`src/rtl/exc_handler_ctrl_pkg.sv`:
```
// Shared constants for the exception sequencer and the memory-address source mux:
// selector codes, cause encodings, FSM state codes and handler vector bytes.
package exc_handler_ctrl_pkg;

    typedef logic [1:0] cause_t;
    typedef logic [3:0] sel_t;

    localparam sel_t SEL_PC    = 4'b0000;
    localparam sel_t SEL_ALU   = 4'b0010;
    localparam sel_t SEL_RT    = 4'b0011;
    localparam sel_t SEL_RS    = 4'b0100;
    localparam sel_t SEL_NOTOP = 4'b0110;
    localparam sel_t SEL_OVF   = 4'b0111;
    localparam sel_t SEL_DIV0  = 4'b1000;

    localparam cause_t CAUSE_NONE  = 2'b00;
    localparam cause_t CAUSE_NOTOP = 2'b01;
    localparam cause_t CAUSE_OVF   = 2'b10;
    localparam cause_t CAUSE_DIV0  = 2'b11;

    localparam logic [2:0] ST_IDLE = 3'd0;
    localparam logic [2:0] ST_SAVE = 3'd1;
    localparam logic [2:0] ST_ADDR = 3'd2;
    localparam logic [2:0] ST_WAIT = 3'd3;
    localparam logic [2:0] ST_LOAD = 3'd4;

    // Byte addresses holding the handler entry points; the address mux emits these.
    localparam logic [7:0] VEC_NOTOP = 8'd253;
    localparam logic [7:0] VEC_OVF   = 8'd254;
    localparam logic [7:0] VEC_DIV0  = 8'd255;

    function automatic sel_t cause_to_sel(input cause_t c);
        sel_t s;
        case (c)
            CAUSE_NOTOP: s = SEL_NOTOP;
            CAUSE_OVF:   s = SEL_OVF;
            CAUSE_DIV0:  s = SEL_DIV0;
            default:     s = SEL_PC;
        endcase
        return s;
    endfunction

endpackage

```
`src/rtl/exc_handler_ctrl_if.sv`:
```
// Bundle between the exception sequencer (master) and its surrounding datapath (slave).
interface exc_handler_ctrl_if;
    import exc_handler_ctrl_pkg::*;

    logic        exc_not_op;
    logic        exc_overflow;
    logic        exc_div0;
    logic [31:0] pc_in;
    logic [31:0] mem_rdata;
    logic        sel_valid;
    sel_t        sel_code;
    logic        mem_rd;
    logic [31:0] epc;
    logic        epc_wr;
    logic [31:0] pc_next;
    logic        pc_load;
    logic        busy;
    cause_t      cause;

    modport master (
        input  exc_not_op, exc_overflow, exc_div0, pc_in, mem_rdata,
        output sel_valid, sel_code, mem_rd, epc, epc_wr, pc_next, pc_load, busy, cause
    );

    modport slave (
        output exc_not_op, exc_overflow, exc_div0, pc_in, mem_rdata,
        input  sel_valid, sel_code, mem_rd, epc, epc_wr, pc_next, pc_load, busy, cause
    );

endinterface

```
`src/rtl/exc_handler_ctrl_prio.sv`:
```
// Combinational 3-to-2 priority encoder: NOT_op beats overflow beats divide-by-zero.
module exc_priority_enc
    import exc_handler_ctrl_pkg::*;
(
    input  logic   exc_not_op_i,
    input  logic   exc_overflow_i,
    input  logic   exc_div0_i,
    output cause_t cause_o
);

    // Select the highest-priority pending exception.
    always_comb begin
        cause_o = CAUSE_NONE;
        if (exc_not_op_i) begin
            cause_o = CAUSE_NOTOP;
        end else if (exc_overflow_i) begin
            cause_o = CAUSE_OVF;
        end else if (exc_div0_i) begin
            cause_o = CAUSE_DIV0;
        end else begin
            cause_o = CAUSE_NONE;
        end
    end

endmodule

```
`src/rtl/exc_handler_ctrl.sv`:
```
// Exception sequencer: saves EPC, steers the address mux to the handler vector,
// waits out memory latency, then loads PC with the vector byte.
module exc_handler_ctrl
    import exc_handler_ctrl_pkg::*;
#(
    parameter int unsigned MEM_LAT    = 32'd1,
    parameter int unsigned EPC_OFFSET = 32'd4
) (
    input  logic               clk,
    input  logic               reset_n,
    exc_handler_ctrl_if.master bus
);

    localparam logic [3:0]  LAT_M1_C  = 4'(MEM_LAT - 32'd1);
    localparam logic [31:0] EPC_OFF_C = 32'(EPC_OFFSET);

    cause_t      enc_cause_s;
    logic        rdata_unused_s;
    logic [2:0]  state_q, state_d;
    logic [3:0]  cnt_q, cnt_d;
    cause_t      cause_lat_q, cause_lat_d;
    cause_t      cause_q, cause_d;
    logic [31:0] epc_q, epc_d;
    sel_t        sel_code_q, sel_code_d;
    logic [31:0] pc_next_q, pc_next_d;

    exc_priority_enc u_prio (
        .exc_not_op_i   (bus.exc_not_op),
        .exc_overflow_i (bus.exc_overflow),
        .exc_div0_i     (bus.exc_div0),
        .cause_o        (enc_cause_s)
    );

    assign rdata_unused_s = ^bus.mem_rdata[31:8];

    // Next-state and datapath register updates for the service sequence.
    always_comb begin
        state_d     = state_q;
        cnt_d       = cnt_q;
        cause_lat_d = cause_lat_q;
        cause_d     = cause_q;
        epc_d       = epc_q;
        sel_code_d  = sel_code_q;
        pc_next_d   = pc_next_q;
        case (state_q)
            ST_IDLE: begin
                if (enc_cause_s != CAUSE_NONE) begin
                    cause_lat_d = enc_cause_s;
                    state_d     = ST_SAVE;
                end else begin
                    state_d = ST_IDLE;
                end
            end
            ST_SAVE: begin
                epc_d      = bus.pc_in - EPC_OFF_C;
                cause_d    = cause_lat_q;
                sel_code_d = cause_to_sel(cause_lat_q);
                state_d    = ST_ADDR;
            end
            ST_ADDR: begin
                cnt_d   = LAT_M1_C;
                state_d = ST_WAIT;
            end
            ST_WAIT: begin
                // Data is valid in the last WAIT cycle, so pc_next is ready alongside pc_load.
                if (cnt_q == 4'd0) begin
                    pc_next_d = {24'h000000, bus.mem_rdata[7:0]};
                    state_d   = ST_LOAD;
                end else begin
                    cnt_d = cnt_q - 4'd1;
                end
            end
            ST_LOAD: begin
                state_d = ST_IDLE;
            end
            default: begin
                state_d = ST_IDLE;
            end
        endcase
    end

    // State and datapath registers with asynchronous clear.
    always_ff @(posedge clk or negedge reset_n) begin
        if (!reset_n) begin
            state_q     <= ST_IDLE;
            cnt_q       <= 4'd0;
            cause_lat_q <= CAUSE_NONE;
            cause_q     <= CAUSE_NONE;
            epc_q       <= 32'h0000_0000;
            sel_code_q  <= SEL_PC;
            pc_next_q   <= 32'h0000_0000;
        end else begin
            state_q     <= state_d;
            cnt_q       <= cnt_d;
            cause_lat_q <= cause_lat_d;
            cause_q     <= cause_d;
            epc_q       <= epc_d;
            sel_code_q  <= sel_code_d;
            pc_next_q   <= pc_next_d;
        end
    end

    assign bus.busy      = (state_q != ST_IDLE);
    assign bus.sel_valid = (state_q == ST_ADDR) || (state_q == ST_WAIT);
    assign bus.mem_rd    = (state_q == ST_ADDR) || (state_q == ST_WAIT);
    assign bus.epc_wr    = (state_q == ST_SAVE);
    assign bus.pc_load   = (state_q == ST_LOAD);
    assign bus.sel_code  = sel_code_q;
    assign bus.epc       = epc_q;
    assign bus.cause     = cause_q;
    assign bus.pc_next   = pc_next_q;

endmodule

```
`src/flat_wrapper.sv`:
```
// flat-port wrapper written by rule: the top's interface ports become plain ports
module exc_handler_ctrl_flat import exc_handler_ctrl_pkg::*;
#(
    parameter int unsigned MEM_LAT    = 32'd1,
    parameter int unsigned EPC_OFFSET = 32'd4
)
  (clk, reset_n, bus_exc_not_op, bus_exc_overflow, bus_exc_div0, bus_pc_in, bus_mem_rdata, bus_sel_valid, bus_sel_code, bus_mem_rd, bus_epc, bus_epc_wr, bus_pc_next, bus_pc_load, bus_busy, bus_cause);
  exc_handler_ctrl_if bus_i ();
  input  logic clk;
  input  logic reset_n;
  input wire logic [$bits(bus_i.exc_not_op)-1:0] bus_exc_not_op;
  input wire logic [$bits(bus_i.exc_overflow)-1:0] bus_exc_overflow;
  input wire logic [$bits(bus_i.exc_div0)-1:0] bus_exc_div0;
  input wire logic [$bits(bus_i.pc_in)-1:0] bus_pc_in;
  input wire logic [$bits(bus_i.mem_rdata)-1:0] bus_mem_rdata;
  output wire logic [$bits(bus_i.sel_valid)-1:0] bus_sel_valid;
  output wire logic [$bits(bus_i.sel_code)-1:0] bus_sel_code;
  output wire logic [$bits(bus_i.mem_rd)-1:0] bus_mem_rd;
  output wire logic [$bits(bus_i.epc)-1:0] bus_epc;
  output wire logic [$bits(bus_i.epc_wr)-1:0] bus_epc_wr;
  output wire logic [$bits(bus_i.pc_next)-1:0] bus_pc_next;
  output wire logic [$bits(bus_i.pc_load)-1:0] bus_pc_load;
  output wire logic [$bits(bus_i.busy)-1:0] bus_busy;
  output wire logic [$bits(bus_i.cause)-1:0] bus_cause;
  assign bus_i.exc_not_op = bus_exc_not_op;
  assign bus_i.exc_overflow = bus_exc_overflow;
  assign bus_i.exc_div0 = bus_exc_div0;
  assign bus_i.pc_in = bus_pc_in;
  assign bus_i.mem_rdata = bus_mem_rdata;
  assign bus_sel_valid = bus_i.sel_valid;
  assign bus_sel_code = bus_i.sel_code;
  assign bus_mem_rd = bus_i.mem_rd;
  assign bus_epc = bus_i.epc;
  assign bus_epc_wr = bus_i.epc_wr;
  assign bus_pc_next = bus_i.pc_next;
  assign bus_pc_load = bus_i.pc_load;
  assign bus_busy = bus_i.busy;
  assign bus_cause = bus_i.cause;
  exc_handler_ctrl #(.MEM_LAT(MEM_LAT), .EPC_OFFSET(EPC_OFFSET)) u_core (.clk(clk), .reset_n(reset_n), .bus(bus_i));
endmodule
```
`config.mk`:
```
export PLATFORM = ihp-sg13g2
export DESIGN_NAME = exc_handler_ctrl_flat
export DESIGN_NICKNAME = d
export VERILOG_FILES = /design/src/rtl/exc_handler_ctrl_pkg.sv /design/src/rtl/exc_handler_ctrl_if.sv /design/src/rtl/exc_handler_ctrl_prio.sv /design/src/rtl/exc_handler_ctrl.sv /design/src/flat_wrapper.sv
export SDC_FILE = /design/constraint.sdc
export NUM_CORES = 1
export LEC_CHECK = 0
export ABC_AREA = 1
export BUFFER_PORTS_ARGS = -buffer_cell sg13g2_buf_2
export CAP_MARGIN = 20
export CORE_ASPECT_RATIO = 1.1
export CORE_MARGIN = 20
export CORE_UTILIZATION = 40
export DETAILED_ROUTE_END_ITERATION = 10
export HOLD_SLACK_MARGIN = 0.15
export PLACE_DENSITY_LB_ADDON = 0.3
export SETUP_SLACK_MARGIN = 0.05
export SLEW_MARGIN = 25
export SYNTH_ARGS = -nofsm -noshare
export SYNTH_HDL_FRONTEND = slang
export SYNTH_SLANG_ARGS = --single-unit
```
`constraint.sdc`:
```
create_clock -name clk -period 1.6 [get_ports clk]
set_clock_uncertainty 0.1 [all_clocks]
set_input_delay 0.16 -clock clk [delete_from_list [all_inputs] [get_ports clk]]
set_output_delay 0.16 -clock clk [all_outputs]
set_load 0.005 [all_outputs]
```
==> flow_summary.json, run 1 <==
{
  "place_hpwl_um": 8880,
  "cp_slowest_stage_delay_ns": 0.36,
  "ant_nets": 0,
  "wl_metal3_um": 5000,
  "worstReg2RegStart": "u_core.state_q[2]$_DFFE_PN0P_",
  "finalCritPeriodShare_pct": 96.4,
  "fin_area_um2": 6830,
  "post_drt_wl_per_cell_um": 24.0,
  "dpl-instance-area_um2": 5890,
  "clk_path_buf_depth": 2,
  "result_of_the_run": "finished, final reports clean",
  "unique_cell_type_count_in_the_yosys_netlist": 26,
  "viasPerCell": 5.13,
  "post-route-min-period_ns": 1.54,
  "wire_length_of_the_first_global_routing_pass_um": 17800,
  "cp_max_fo": 7,
  "vias": 2481,
  "grt_antenna_before_repair": 0,
  "final_net_count": 553,
  "cpMaxStageDelayCell": "dlygate4sd3_1",
  "cts_root_buf": "buf_4",
  "layout-area-overhead-vs-synth_pct": 40.8,
  "synth_largest_area_cell": "dfrbpq_1",
  "gpl.final_weighted_congestion": 0.587,
  "routedLengthmetal2_um": 6480,
  "slew_limit_fails": 0,
  "die_y_um": 156,
  "timing.critical_path.from_type": "input port",
  "antenna_cells_inserted": 0,
  "netlist_instances": 305,
  "clk_pin_slew_ns": 0.05,
  "cp_data_arrival_time_ns": 1.56,
  "final_number_of_hold_violating_endpoints": 0,
  "critical_path.top_delay_family": "simple AND/OR/NAND/NOR gates",
  "leakagePower_uw": 0.338,
  "min-delay-path-class": "in -> reg",
  "sequential_fraction_of_the_synthesis_area_pct": 54.5,
  "die-width_um": 145,
  "chain_of_cells_forming_the_critical_path": "dlygate4sd3_1, buf_2, nor4_1, inv_1, nor3_2, nand3_1, buf_4, nor3_2, nand2_1, nand2_1, nand3_1, nand2_1",
  "critPathCaptureType": "flip-flop",
  "number_of_max_fanout_violations_in_the_final_report": 0,
  "design.portCount": 144,
  "worstMarginPinSlew_ns": 0.247,
  "worst_path_most_repeated_cell": "nand2_1",
  "totalWireLength_um": 11600,
  "maximum_number_of_pins_on_one_net_before_global_route_repair": 9,
  "synth.ff_latch_count": 54,
  "tapcell.inserted": 0,
  "drtPass1Iterations": 4,
  "finalCoreUtilization_pct": 59.6,
  "vias_in_the_first_global_route": 2701,
  "start_util_pct": 42.3,
  "h-tree-depth": 3,
  "cp_data_required_time_ns": 1.62,
  "std_cell_rows": 29,
  "rsz_0062_raised_after_global_routing": "yes",
  "remaining_routing_drc_violations": 0,
  "setup-tns-final_ns": 0,
  "detailedRoute.firstIterationViolations": 122,
  "core-area_um2": 11500,
  "yosysWarningCount": 1,
  "maxClockFrequency_ghz": 0.648,
  "total_power_uw": 4930,
  "vdd_drop_max_uv": 7490,
  "clock_latency_ns": 0.23,
  "number_of_max_capacitance_violations_reported": 0,
  "dieArea_um2": 22500,
  "cp_num_buf_inv": 4,
  "min_from": "bus_pc_in[2]",
  "detailroute.wirelength.metal4_um": 160,
  "crit_start": "bus_pc_in[14]",
  "timing.setup.critical_path_class": "in -> reg",
  "groute.usage.overall_pct": 7.14,
  "gr-total-overflow": 0,
  "timing.slew.headroom_pct": 90.2,
  "synth.top_cells.by_area": "dfrbpq_1 (55%), a21oi_1 (5.6%), buf_1 (5.1%), nand2_1 (4.9%), nor2_1 (4.9%)",
  "synth_largest_type_area_fraction_pct": 54.5,
  "cts_inserted_buffers": 9,
  "synth_area_per_cell_um2": 15.9,
  "p_per_area_nw_per_um2": 721,
  "setup-violations-final": 0,
  "synthesis.area_um2": 4850,
  "clock_sinks": 54,
  "place.port_buffers": 95,
  "cts_tree": "done",
  "fraction_of_layout_instances_using_a_drive_strength_above_1_pct": 24.8
}
==> cells by family (layout without fill, tap and decap cells) <==
group	after synthesis	in the layout	share of synthesized area (%)
multiplexers	10	10	3.74
AO/OA/AOI/OAI	62	62	12.5
AND/OR/NAND/NOR	99	99	17.0
XOR/XNOR	9	9	2.69
flip-flops	54	54	54.5
other	1	24	0.150
buffers and inverters	70	226	9.35
==> routing by layer <==
metal / GRT usage [%] / vias to the layer above / part of all wire (%)
Metal1: - / 1342 / -
Metal2: 18.5 / 1102 / 56
Metal3: 11.0 / 37 / 43
Metal4: 0 / 0 / 1.4
Metal5: 0 / - / 0
==> power by group <==
| group | switching (uW) | internal, uW | total (uW) |
|---|---|---|---|
| Sequential | 190 | 2670 | 2860 |
| Clock | 287 | 211 | 499 |
| Combinational | 751 | 815 | 1570 |
| Total | 1230 | 3700 | 4930 |
==> sequential cells by signal, indices dropped and copies added (netlist names) <==
| name | flops |
|---|---|
| u_core.bus.pc_next | 8 |
| u_core.bus.sel_code | 3 |
| u_core.cnt_q | 4 |
| u_core.bus.cause | 2 |
| u_core.state_q | 3 |
| u_core.cause_lat_q | 2 |
| u_core.bus.epc | 32 |
==> placed cells by master, fill, tap and decap left out, drive strengths merged <==
cell / count
nand3: 6
dfrbpq: 54
xnor2: 6
a21o: 9
nor2: 35
or2: 1
a22oi: 7
inv: 37
xor2: 3
nor2b: 5
and3: 2
nand2: 34
mux2: 10
nand2b: 5
buf: 142
nor4: 2
nor3: 8
nand4: 1
dlygate4sd3: 47
tielo: 24
o21ai: 16
a21oi: 30
==> layout make-up <==
cell class	count	area [um^2]
tie	24	174
timing repair buffer	180	1920
clock inverter	2	10.9
clock buffer	9	131
inverter	35	192
fill	604	4640
multi-input combinational	180	1760
sequential	54	2650
==> synth_stat cells <==
library cell,number
dfrbpq_1,54
buf_1,34
inv_1,34
nand2_1,33
nor2_1,33
a21oi_1,30
o21ai_1,16
mux2_1,10
a21o_1,9
a22oi_1,7
nand3_1,6
xnor2_1,6
nand2b_1,5
nor2b_1,5
nor3_1,4
nor3_2,4
xor2_1,3
and3_1,2
nor2_2,2
nor4_1,2
buf_4,1
inv_2,1
nand2_2,1
nand4_1,1
or2_1,1
tielo,1
==> worst register-to-register path: cells and delay by family, from the launching register on <==
family | cells | stage delay, ns
and+or+nand+nor | 2 | 0.25
DFF | 1 | 0.21
buffers and inverters | 2 | 0.55
AOI/OAI and AO/OA | 2 | 0.16
==> worst paths after layout <==
kind	end	slack [ns]	depth (start not counted)
worst min-delay path	u_core.bus.epc[5]$_DFFE_PN0P_	0.17	5
min in group asynchronous	u_core.bus.epc[12]$_DFFE_PN0P_	0.41	2
max in group asynchronous	u_core.bus.epc[27]$_DFFE_PN0P_	0.51	4
worst max register to register	u_core.bus.epc[11]$_DFFE_PN0P_	0.22	6
worst max-delay path	u_core.bus.epc[31]$_DFFE_PN0P_	0.06	12
worst min register to register	u_core.cnt_q[3]$_DFFE_PN0P_	0.19	2
==> metrics by stage <==
stage | worst slack [ns] | hold slack, ns | instances
6_report | 0.0576 | 0.169 | 484
5_1_grt | -0.0123 | 0.173 | 484
4_1_cts | 0.0641 | 0.150 | 482
3_5_place_dp | -0.143 | 0.176 | 423
3_3_place_gp | -0.0690 | 0.176 | 423
2_1_floorplan | -0.0811 | 0.139 | 328
==> what timing repair did <==
item / in CTS / in global routing
endpoints found under the setup margin: 0 / 10
hold buffers: 48 / 0
resized for setup: 0 / 3
setup buffers: 0 / 3
hold endpoints to repair: 47 / 0
Power figures use the tool's default switching activity.
==> inputs of run 2 (changes only) <==
CORE_ASPECT_RATIO = 1.2   (was 1.1)
==> run 2 against run 1 <==
Worst hold slack better by 0.0097 ns. Critical path type unchanged. Global-route usage down 0.42 points. Sequential share of layout area fell by 0.93 points. Highest routed layer unchanged. Largest power group unchanged.
==> flow_summary.json, run 2 (synthesis gave the netlist of run 1 again) <==
{
  "timing.slew.headroom_pct": 90.4,
  "post_drt_wl_per_cell_um": 23.1,
  "gr-total-overflow": 0,
  "worstReg2RegStart": "u_core.state_q[1]$_DFFE_PN0P_",
  "min-delay-path-class": "in -> reg",
  "detailedRoute.firstIterationViolations": 85,
  "worst_hold_path.endpoint": "u_core.bus.epc[5]$_DFFE_PN0P_",
  "net-switching-power_uw": 1210,
  "dieArea_um2": 22600,
  "maxClockFrequency_ghz": 0.650,
  "die-width_um": 141,
  "clk_pin_slew_ns": 0.05,
  "post-route-min-period_ns": 1.54,
  "cts_root_buf": "buf_4",
  "vias": 2444,
  "h-tree-depth": 3,
  "vdd_drop_max_uv": 5860,
  "totalWireLength_um": 11500,
  "fin_area_um2": 7000,
  "p_int_uw": 3720,
  "antenna_cells_inserted": 0,
  "leakagePower_uw": 0.345,
  "regToRegEndpoint": "u_core.bus.pc_next[7]$_DFFE_PN0P_",
  "std_cell_rows": 31,
  "place.port_buffers": 95,
  "setup-violations-final": 0,
  "result_of_the_run": "finished, final reports clean",
  "layout.filler_cells": 637,
  "wire_length_of_the_first_global_routing_pass_um": 16600,
  "largest_register_ffs": 32,
  "dpl-instance-area_um2": 5900,
  "slew_limit_fails": 0,
  "ant_nets": 0,
  "final_net_count": 564,
  "fraction_of_layout_instances_using_a_drive_strength_above_1_pct": 24.6,
  "place_hpwl_um": 8420,
  "p_per_area_nw_per_um2": 705,
  "power.share.combinational_pct": 31.9,
  "p_seq_share_pct": 58.0,
  "clk_path_buf_depth": 2,
  "worstRegToRegCells": 6,
  "die_y_um": 161,
  "layout.cells.most_common": "buf_2",
  "vias_in_the_first_global_route": 2511,
  "critPathCaptureType": "flip-flop",
  "tapcell.inserted": 0,
  "hold_depth": 5,
  "rsz_0062_raised_after_global_routing": "yes",
  "viasPerCell": 4.94,
  "design.portCount": 144,
  "number_of_max_fanout_violations_in_the_final_report": 0,
  "final_number_of_hold_violating_endpoints": 0,
  "cp_max_fo": 5,
  "number_of_max_capacitance_violations_reported": 0,
  "start_util_pct": 41.3,
  "remaining_routing_drc_violations": 0,
  "worstMarginPinSlew_ns": 0.241,
  "clock_latency_ns": 0.23,
  "core-area_um2": 11800,
  "groute.usage.overall_pct": 6.72,
  "rrSetupSlack_ns": 0.33,
  "gpl.final_weighted_congestion": 0.565,
  "layout-area-overhead-vs-synth_pct": 44.3,
  "cp_data_arrival_time_ns": 1.56,
  "cts_tree": "done",
  "power.share.switching_pct": 24.6,
  "drtPass1Iterations": 4,
  "timing.setup.critical_path_class": "in -> reg",
  "clock_sinks": 54,
  "timing.critical_path.from_type": "input port",
  "grt_antenna_before_repair": 0,
  "cp_data_required_time_ns": 1.62,
  "worst_hold_slack_ns": 0.179,
  "min_from": "bus_pc_in[5]",
  "finalCritPeriodShare_pct": 96.2,
  "commonest_non_fill_non_tap_cells_in_the_layout": "buf_2 (96), dfrbpq_1 (54), dlygate4sd3_1 (48)",
  "power_share_of_the_clock_group_pct": 10.0,
  "maximum_number_of_pins_on_one_net_before_global_route_repair": 9,
  "cts_inserted_buffers": 9
}
-- run 2: changes by cell type in the layout (fill, tap and decap cells not counted), moves of 2 or more --
| cell | change |
|---|---|
| buf_2 | -3 |
| buf_1 | +9 |
| a21oi_1 | -2 |
| a21oi_2 | +2 |
-- run 2: per-stage QoR --
stage / util [%] / cells / total power, uW / TNS [ns] / setup WS (ns)
after floorplan: - / 328 / 3590 / -0.362 / -0.0811
after global placement: 50.2 / 426 / 4310 / -0.145 / -0.0565
after detailed placement: 50.2 / 426 / 4350 / -0.261 / -0.0705
after CTS: 58.4 / 487 / 4960 / 0 / 0.0690
after global routing: 59.5 / 495 / 5220 / -0.0844 / -0.0321
final: 59.5 / 495 / 4930 / 0 / 0.0608
-- run 2: power by group through the flow --
stage | clock network [uW] | logic, uW | registers (uW)
floorplan | 0 | 720 | 2870
global placement | 0 | 1440 | 2870
detailed placement | 0 | 1470 | 2880
CTS | 514 | 1580 | 2860
global route | 552 | 1770 | 2910
finish | 494 | 1580 | 2860
-- run 2: how the worst max path moves through the flow --
stage / from / end / slack (ns) / cells after the start
global placement: bus_pc_in[3] / u_core.bus.epc[31]$_DFFE_PN0P_ / -0.06 / 13
finish: bus_pc_in[20] / u_core.bus.epc[30]$_DFFE_PN0P_ / 0.06 / 10
CTS: bus_pc_in[13] / u_core.bus.epc[31]$_DFFE_PN0P_ / 0.07 / 12
global route: bus_pc_in[2] / u_core.bus.epc[28]$_DFFE_PN0P_ / -0.03 / 13
floorplan: bus_pc_in[3] / u_core.bus.epc[31]$_DFFE_PN0P_ / -0.08 / 12
detailed placement: bus_pc_in[3] / u_core.bus.epc[31]$_DFFE_PN0P_ / -0.07 / 13
-- run 2: metal layers --
metal	vias to the layer above	routed length, um	part of all wire (%)	GRT usage (%)
Metal5	-	0	0	0
Metal3	24	4950	43	10.4
Metal4	0	102	0.89	0
Metal2	1058	6410	56	17.3
Metal1	1362	-	-	-
-- run 2: critical path, cell delays in order --
cell and delay, ns:
dlygate4sd3_1 0.36, buf_2 0.09, nor2_1 0.08, nand2b_1 0.14
nor4_1 0.16, inv_1 0.11, nor3_2 0.18, buf_2 0.14
a21oi_2 0.06, a21oi_2 0.07
-- run 2: final cells by class --
cell class                 count  area, um^2  area share (%)
clock inverter                 2        10.9           0.156
sequential                    54        2650            37.8
timing repair buffer         191        2070            29.6
multi-input combinational    180        1770            25.3
tie                           24         174            2.49
inverter                      35         192            2.75
clock buffer                   9         131            1.87
-- run 2: timing repair --
item / 4_1_cts / 5_1_grt
setup endpoints to repair: 0 / 10
gates resized for setup: 0 / 10
setup buffers: 0 / 9
hold endpoints to repair: 48 / 0
hold buffers: 50 / 0
